## config.mk

```make
export PLATFORM = ihp-sg13g2
export DESIGN_NAME = rst_seq
export DESIGN_NICKNAME = d
export VERILOG_FILES = /design/src/rtl/rst_seq.sv
export SDC_FILE = /design/constraint.sdc
export NUM_CORES = 1
export LEC_CHECK = 0
export BUFFER_PORTS_ARGS = -buffer_cell sg13g2_buf_4
export CORE_MARGIN = 24
export CORE_UTILIZATION = 40
export DETAILED_ROUTE_END_ITERATION = 8
export GPL_ROUTABILITY_DRIVEN = 0
export PLACE_DENSITY_LB_ADDON = 0.2
export SYNTH_ARGS = -nofsm -noshare
export SYNTH_HDL_FRONTEND = slang
export SYNTH_SLANG_ARGS = --single-unit
```

## constraint.sdc

```tcl
create_clock -name clk -period 1.9 [get_ports clk]
set_input_delay 0.19 -clock clk [delete_from_list [all_inputs] [get_ports clk]]
set_output_delay 0.19 -clock clk [all_outputs]
set_load 0.01 [all_outputs]
```

## src/rtl/rst_seq.sv

```systemverilog
// Reset sequencer: synchronises pll_lock, stretches reset after lock, then releases
// N_CH reset domains in order. Optional watchdog re-entry when RST_SEQ_WDT_EN is defined.
module rst_seq #(
   parameter int N_CH        = 2,
   parameter int STRETCH_W   = 6,
   parameter int GAP_CYCLES  = 16,
   parameter int SYNC_STAGES = 2,
   parameter int WDT_W       = 24
) (
   input  logic            clk,
   input  logic            rst,
   input  logic            pll_lock,
   input  logic            soft_rst_req,
   input  logic            wdt_kick,
   output logic [N_CH-1:0] rst_out,
   output logic            ready,
   output logic [1:0]      last_cause
);

   localparam int          IDX_W    = (N_CH > 1) ? $clog2(N_CH) : 1;
   localparam logic [15:0] GAP_LAST = 16'(GAP_CYCLES - 1);

   localparam logic [1:0] CAUSE_POR  = 2'd0;
   localparam logic [1:0] CAUSE_LOCK = 2'd1;
   localparam logic [1:0] CAUSE_SOFT = 2'd2;
`ifdef RST_SEQ_WDT_EN
   localparam logic [1:0] CAUSE_WDT  = 2'd3;
`endif

   typedef enum logic [1:0] {
      WAIT_LOCK = 2'd0,
      STRETCH   = 2'd1,
      RELEASE   = 2'd2,
      DONE      = 2'd3
   } state_t;

   // Initialisers match the reset values so the block also sequences from FPGA configuration.
   state_t                 state_q   = WAIT_LOCK;
   state_t                 state_d;
   logic [SYNC_STAGES-1:0] sync_q    = '0;
   logic [SYNC_STAGES-1:0] sync_d;
   logic [STRETCH_W-1:0]   cnt_q     = '0;
   logic [STRETCH_W-1:0]   cnt_d;
   logic [15:0]            gap_q     = '0;
   logic [15:0]            gap_d;
   logic [IDX_W-1:0]       idx_q     = '0;
   logic [IDX_W-1:0]       idx_d;
   logic [N_CH-1:0]        rst_out_q = '1;
   logic [N_CH-1:0]        rst_out_d;
   logic                   ready_q   = 1'b0;
   logic                   ready_d;
   logic [1:0]             cause_q   = 2'd0;
   logic [1:0]             cause_d;
`ifdef RST_SEQ_WDT_EN
   logic [WDT_W-1:0]       wdt_q     = '0;
   logic [WDT_W-1:0]       wdt_d;
`else
   logic                   unused_wdt;
   assign unused_wdt = wdt_kick & (WDT_W != 0);
`endif

   logic       lock_s;
   logic       reenter;
   logic [1:0] reenter_cause;

   assign lock_s = sync_q[SYNC_STAGES-1];

   always_comb begin
      sync_d        = {sync_q[SYNC_STAGES-2:0], pll_lock};
      state_d       = state_q;
      cnt_d         = cnt_q;
      gap_d         = gap_q;
      idx_d         = idx_q;
      rst_out_d     = rst_out_q;
      ready_d       = ready_q;
      cause_d       = cause_q;
      reenter       = 1'b0;
      reenter_cause = CAUSE_POR;
`ifdef RST_SEQ_WDT_EN
      wdt_d         = '0;
`endif

      // Lock loss outranks a soft request arriving in the same cycle.
      if (state_q != WAIT_LOCK) begin
         if (!lock_s) begin
            reenter       = 1'b1;
            reenter_cause = CAUSE_LOCK;
         end else if (soft_rst_req) begin
            reenter       = 1'b1;
            reenter_cause = CAUSE_SOFT;
         end
      end

      case (state_q)
         WAIT_LOCK: begin
            rst_out_d = '1;
            ready_d   = 1'b0;
            cnt_d     = '0;
            gap_d     = '0;
            idx_d     = '0;
            if (soft_rst_req) cause_d = CAUSE_SOFT;
            if (lock_s)       state_d = STRETCH;
         end
         STRETCH: begin
            if (cnt_q == '1) begin
               if (N_CH == 1) begin
                  rst_out_d = '0;
                  ready_d   = 1'b1;
                  state_d   = DONE;
               end else begin
                  rst_out_d[0] = 1'b0;
                  idx_d        = IDX_W'(1);
                  gap_d        = '0;
                  state_d      = RELEASE;
               end
            end else begin
               cnt_d = cnt_q + 1'b1;
            end
         end
         RELEASE: begin
            if (gap_q == GAP_LAST) begin
               for (int i = 0; i < N_CH; i++) begin
                  if (i == int'(idx_q)) rst_out_d[i] = 1'b0;
               end
               gap_d = '0;
               idx_d = idx_q + 1'b1;
               if (idx_q == IDX_W'(N_CH - 1)) begin
                  ready_d = 1'b1;
                  state_d = DONE;
               end
            end else begin
               gap_d = gap_q + 16'd1;
            end
         end
         DONE: begin
`ifdef RST_SEQ_WDT_EN
            if (wdt_kick) begin
               wdt_d = '0;
            end else if (wdt_q == '1) begin
               if (!reenter) begin
                  reenter       = 1'b1;
                  reenter_cause = CAUSE_WDT;
               end
            end else begin
               wdt_d = wdt_q + 1'b1;
            end
`endif
         end
         default: state_d = WAIT_LOCK;
      endcase

      if (reenter) begin
         state_d   = WAIT_LOCK;
         rst_out_d = '1;
         ready_d   = 1'b0;
         cnt_d     = '0;
         gap_d     = '0;
         idx_d     = '0;
         cause_d   = reenter_cause;
`ifdef RST_SEQ_WDT_EN
         wdt_d     = '0;
`endif
      end
   end

   always_ff @(posedge clk) begin
      if (rst) begin
         state_q   <= WAIT_LOCK;
         sync_q    <= '0;
         cnt_q     <= '0;
         gap_q     <= '0;
         idx_q     <= '0;
         rst_out_q <= '1;
         ready_q   <= 1'b0;
         cause_q   <= CAUSE_POR;
`ifdef RST_SEQ_WDT_EN
         wdt_q     <= '0;
`endif
      end else begin
         state_q   <= state_d;
         sync_q    <= sync_d;
         cnt_q     <= cnt_d;
         gap_q     <= gap_d;
         idx_q     <= idx_d;
         rst_out_q <= rst_out_d;
         ready_q   <= ready_d;
         cause_q   <= cause_d;
`ifdef RST_SEQ_WDT_EN
         wdt_q     <= wdt_d;
`endif
      end
   end

   assign rst_out    = rst_out_q;
   assign ready      = ready_q;
   assign last_cause = cause_q;

endmodule

```

==> results.tsv, run 1 <==
metric	value	unit
unrepaired setup endpoints after global routing	false	
clk slew on worst S/H paths	40	ps
Worst Setup Start Kind	register	
Max Freq	706.2	MHz
sequential share of the synthesized area	49.01	%
synth top area cells	dfrbpq_1 (49%), mux2_1 (5.1%), a21oi_1 (4.5%)	
Yosys cell types	27	
initial core utilization	41.21	%
Syn Inst Count	201	
Layout Nets	260	
final worst path period need	1416	ps
Max Cap Viol	0	
CP arrival	1520	ps
status	complete, no violations	
Slew Limit Fails	0	
Pwr Density	344.5	nW/um2
initial antenna violation count	0	
synthesis-to-finish area growth	15.31	%
via/cell ratio	5.834	
CP endpoint kind	register	
Compound-Gate Fraction of Synth Area	9.981	%
Clock power frac	25.5	%
fill count	474	
synthesized area per cell	15.91	um2
XOR/XNOR share of the synthesized area	0	%
largest area contributor in the netlist	dfrbpq_1	
ANT cells	0	
H-tree levels	3	
YS warnings	1	
share of the synthesized area in the top cell type	49.01	%
DR WL Metal3	2297	um
Longest Clk Path Bufs	2	
vias in the first global route	1460	
Root Buffer Master	buf_4	
Int Power	1.095	mW
largest net degree at the start of global routing	9	
setup bufs post-CTS	0	
max-fanout violation count	0	
CP Data Required Time	2010	ps
DPL Wire Length	3662	um
Flop pwr share	71.8	%
Routed Antenna Nets	0	
post-synthesis mux area share	5.105	%
Comb power frac	2.8	%
Initial DRC Count	61	
Resize count post-CTS	0	
DRC violations left	0	
ys flop type	dfrbpq_1	
Sink Count	32	
switch share	13.81	%
Fin. Hold Viols	0	
Overall Power	1.271	mW
die width	137.4	um
first-pass iteration count of the detailed router	4	
wire per inst	19.24	um
number of synthesized register bits	32	
setup TNS	0	ps
DRT Metal2 WL	2489	um
die area	18890	um2
largest family of logic cells by synthesized area	simple AND/OR/NAND/NOR gates	
endpoints failing setup	0	
CTS tree	built	
Core ar.	7762	um2
worst vdd ir	0.002074	V
share of cells above drive strength 1	7.115	%
port bufs	8	
highest metal used	Metal4	
area share of and/or/nand/nor cells after synthesis	31.14	%
Slew @ Worst Pin	424.4	ps
FP Rows	23	
Num CTS Buffers	9	
slew margin rel.	83.08	%
tapcells inserted	0	
I/O pin count	10	
mapped cell area	3199	um2
post-cts hold buffer count	0	
drt total wl	4867	um
crit-path max FO	8	
Sw Pwr	175.5	uW
period utilization	74.53	%
Worst-Skew Late Latency	220	ps
GRT Overall Usage	3.731	%
Die H	137.4	um
WL Metal4	79	um
Hold/Removal Path Class	input port to register	
Congestion Overflow GR	0	
first-pass GRT wire length	8092	um
Lkg Pwr	264.1	nW
Setup Skew	3.842	ps
via count	1476	
Crit Path Category	register to register	
most frequent cells in the layout	dfrbpq_1 (32), tiehi (32), nor2_1 (17), buf_4 (17)	
-- state kept, by name (all words and copies together), names as in the netlist --
signal / flops
gap_q: 16
cnt_q: 6
last_cause: 2
rst_out: 2
state_q: 2
sync_q: 2
idx_q: 1
ready: 1
-- layout make-up --
type | instances | area (um2) | area share, %
Multi-Input combinational cell | 146 | 1479 | 40.09
Sequential cell | 32 | 1568 | 42.50
Tie cell | 32 | 232.2 | 6.296
Inverter | 14 | 76.20 | 2.066
Timing Repair Buffer | 20 | 203.2 | 5.509
Clock buffer | 9 | 130.6 | 3.542
-- logic make-up (layout without fill, tap and decap cells) --
family | count (synthesis) | count (layout)
compound gates | 32 | 32
buf+inv | 22 | 43
flops | 32 | 32
mux | 9 | 9
other cells | 1 | 32
simple gates | 105 | 105
-- per-stage QoR --
step / instance area, um2 / util, % / std cells / worst slack (ps) / hold slack (ps)
3_3_place_gp: 3558 / 45.84 / 244 / 499.0 / 250.0
6_report: 3689 / 47.52 / 253 / 483.9 / 117.0
4_1_cts: 3689 / 47.52 / 253 / 475.2 / 108.3
2_1_floorplan: 3424 / - / 232 / 825.8 / 242.8
5_1_grt: 3689 / 47.52 / 253 / 289.2 / 97.31
3_5_place_dp: 3558 / 45.84 / 244 / 502.1 / 257.0
-- layer usage --
layer | GRT usage (%) | up-vias
Metal5 | 0 | -
Metal4 | 0 | 0
Metal3 | 6.321 | 18
Metal2 | 8.874 | 646
Metal1 | - | 812
-- Yosys cell counts (2+ instances only) --
| cell type | count |
|---|---|
| or3_1 | 2 |
| and2_1 | 5 |
| nor4_1 | 5 |
| nand3_1 | 16 |
| nand2_1 | 8 |
| inv_1 | 14 |
| a21oi_1 | 16 |
| nand4_1 | 12 |
| a21o_1 | 7 |
| mux2_1 | 9 |
| and3_1 | 8 |
| or2_1 | 4 |
| buf_1 | 5 |
| o21ai_1 | 7 |
| nor3_1 | 14 |
| nor2b_1 | 5 |
| nand2b_1 | 5 |
| dfrbpq_1 | 32 |
| a22oi_1 | 2 |
| buf_2 | 2 |
| nor2_1 | 17 |
-- power by group through the flow --
| stage | Combinational [mW] | Clock [mW] | Sequential [mW] |
|---|---|---|---|
| finish | 0.0352 | 0.324 | 0.912 |
| global route | 0.0403 | 0.363 | 0.911 |
| CTS | 0.0348 | 0.337 | 0.912 |
| detailed placement | 0.0346 | 0 | 0.922 |
| global placement | 0.0345 | 0 | 0.922 |
| floorplan | 0.0227 | 0 | 0.922 |
-- worst max-delay path: stages (launching register included) --
cell and delay (ps):
dfrbpq_1 210, nand4_1 110, buf_1 140, o21ai_1 370, buf_1 210, nand3_1 110
mux2_1 150
-- path summary, 6_finish.rpt --
| check | start | endpoint | slack [ps] | depth (start not counted) |
|---|---|---|---|---|
| worst min-delay path | pll_lock | sync_q[0] | 120 | 2 |
| worst min register to register | sync_q[0] | sync_q[1] | 260 | 1 |
| worst max-delay path | cnt_q[3] | gap_q[7] | 480 | 6 |
| worst max register to register | cnt_q[3] | gap_q[7] | 480 | 6 |
(Power assumes the default switching activity.)
==> run 2: changes to the inputs <==
==> constraint.sdc (replaced) <==
create_clock -name clk -period 1.2 [get_ports clk]
set_input_delay 0.12 -clock clk [delete_from_list [all_inputs] [get_ports clk]]
set_output_delay 0.12 -clock clk [all_outputs]
set_load 0.01 [all_outputs]
==> run 2 against run 1 <==
  * Core utilization up 0.91 points
  * Clock power up 56%
  * Global-route usage up 0.078 points
  * Routed wire length up 0.16%
  * Power up 58%
  * Sequential share of layout area down 0.75 points
  * Critical path type unchanged
  * Largest cell class unchanged
  * Largest power group unchanged
==> results.tsv, run 2 (synthesis results as in run 1) <==
metric	value	unit
slew margin rel.	91.85	%
Congestion Overflow GR	0	
Int Power	1.736	mW
Slew Limit Fails	0	
most frequent cells in the layout	tiehi (32), dfrbpq_1 (31), nor2_1 (17), buf_4 (17)	
initial core utilization	41.21	%
DRT Metal2 WL	2467	um
GRT Overall Usage	3.809	%
WL Metal4	135	um
setup ws final	75.69	ps
Pwr Density	534.5	nW/um2
port bufs	8	
Die H	137.4	um
commonest non-fill, non-tap cell in the layout	tiehi	
pre-CTS WS	70.66	ps
DPL Wire Length	3755	um
via/cell ratio	5.655	
Hold/Removal Path Class	input port to register	
Initial DRC Count	59	
first-pass iteration count of the detailed router	4	
Overall Power	2.009	mW
Max Freq	889.4	MHz
hold path cells	2	
Layout Nets	268	
Longest Clk Path Bufs	2	
Setup Skew	2.593	ps
first-pass GRT wire length	8222	um
synthesis-to-finish area growth	17.53	%
Num CTS Buffers	9	
CTS tree	built	
die width	137.4	um
setup bufs post-CTS	0	
period utilization	93.69	%
worst setup path end	gap_q[8]	
top flop regs	gap_q x16, cnt_q x6	
Sink Count	32	
largest net degree at the start of global routing	9	
via count	1476	
post-cts hold buffer count	0	
crit path from	cnt_q[4]	
vias in the first global route	1492	
wire per inst	18.68	um
CP Data Required Time	1310	ps
Placed Cells	252	
ANT cells	0	
RR Startpoint	cnt_q[4]	
DR WL Metal3	2272	um
setup TNS	0	ps
max-fanout violation count	0	
Crit Path Category	register to register	
Fin. Hold Viols	0	
Comb power frac	2.8	%
switch share	13.61	%
CP arrival	1230	ps
Root Buffer Master	buf_4	
endpoints failing setup	0	
Worst-Skew Late Latency	220	ps
Core ar.	7762	um2
Sw Pwr	273.4	uW
final hold slack	46.59	ps
Crit Reg-Reg Endpoint	gap_q[8]	
final core occ	48.43	%
placed cell areas	3620	um2
CP endpoint kind	register	
Lkg Pwr	258.7	nW
I/O pin count	10	
Routed Antenna Nets	0	
final worst path period need	1124	ps
worst vdd ir	0.005256	V
highest metal used	Metal4	
post-route cell area	3759	um2
number of flip-flops in the largest register	16	
unrepaired setup endpoints after global routing	false	
drt total wl	4875	um
Worst Setup Start Kind	register	
initial antenna violation count	0	
H-tree levels	3	
share of cells above drive strength 1	9.195	%
Flop pwr share	71.9	%
crit-path max FO	7	
FF-to-FF setup slack	80	ps
FP Rows	23	
die area	18890	um2
Largest Register	gap_q	
reg2reg path depth	5	
Clock power frac	25.2	%
Max Cap Viol	0	
Slew @ Worst Pin	204.4	ps
fill count	481	
clk slew on worst S/H paths	40	ps
status	complete, no violations	
DRC violations left	0	
final non-filler cell total	261	
tapcells inserted	0	
==> run 2: changes by cell type in the layout (fill, tap and decap cells not counted) <==
cell      delta
dfrbpq_1     -1
nand2_2      +1
dfrbpq_2     +1
buf_1        +4
nand2_1      -1
buf_2        +4
==> run 2: per-layer routing <==
layer / GRT usage [%] / up-vias
Metal1: - / 827
Metal4: 0 / 0
Metal3: 6.119 / 27
Metal5: 0 / -
Metal2: 9.500 / 622
==> run 2: power groups by stage <==
stage                     Clock [mW]  Combinational, mW  Sequential (mW)
after floorplan                    0             0.0359             1.46
after global placement             0             0.0549             1.46
after detailed placement           0             0.0557             1.46
after CTS                      0.536             0.0560             1.44
after global routing           0.577             0.0647             1.44
final                          0.507             0.0571             1.45
==> run 2: critical path, stage by stage, from the launching register on <==
cell and delay, ps:
dfrbpq_1 210, nand4_1 150, o21ai_1 180, buf_2 160
nand4_1 150, mux2_1 160
==> run 2: timing repair <==
item                                    CTS  global route
endpoints found under the setup margin    0            11
gates resized for setup                   0             4
endpoints found under the hold margin     0             0
==> run 2: worst min-delay path by stage <==
stage                     startpoint        end  slack (ps)
after global placement     sync_q[0]  sync_q[1]         250
after detailed placement   sync_q[0]  sync_q[1]         250
after global routing        pll_lock  sync_q[0]          20
after floorplan                  rst  sync_q[0]         170
after CTS                   pll_lock  sync_q[0]          30
final                       pll_lock  sync_q[0]          50
==> run 2: area by class of cell <==
type,instances,area (um2),share of cell area [%]
multi-input combinational,146,1482,39.43
sequential,32,1569,41.75
tie,32,232.2,6.178
clock buffer,9,130.6,3.475
inverter,14,76.20,2.027
timing repair buffer,28,268.5,7.143
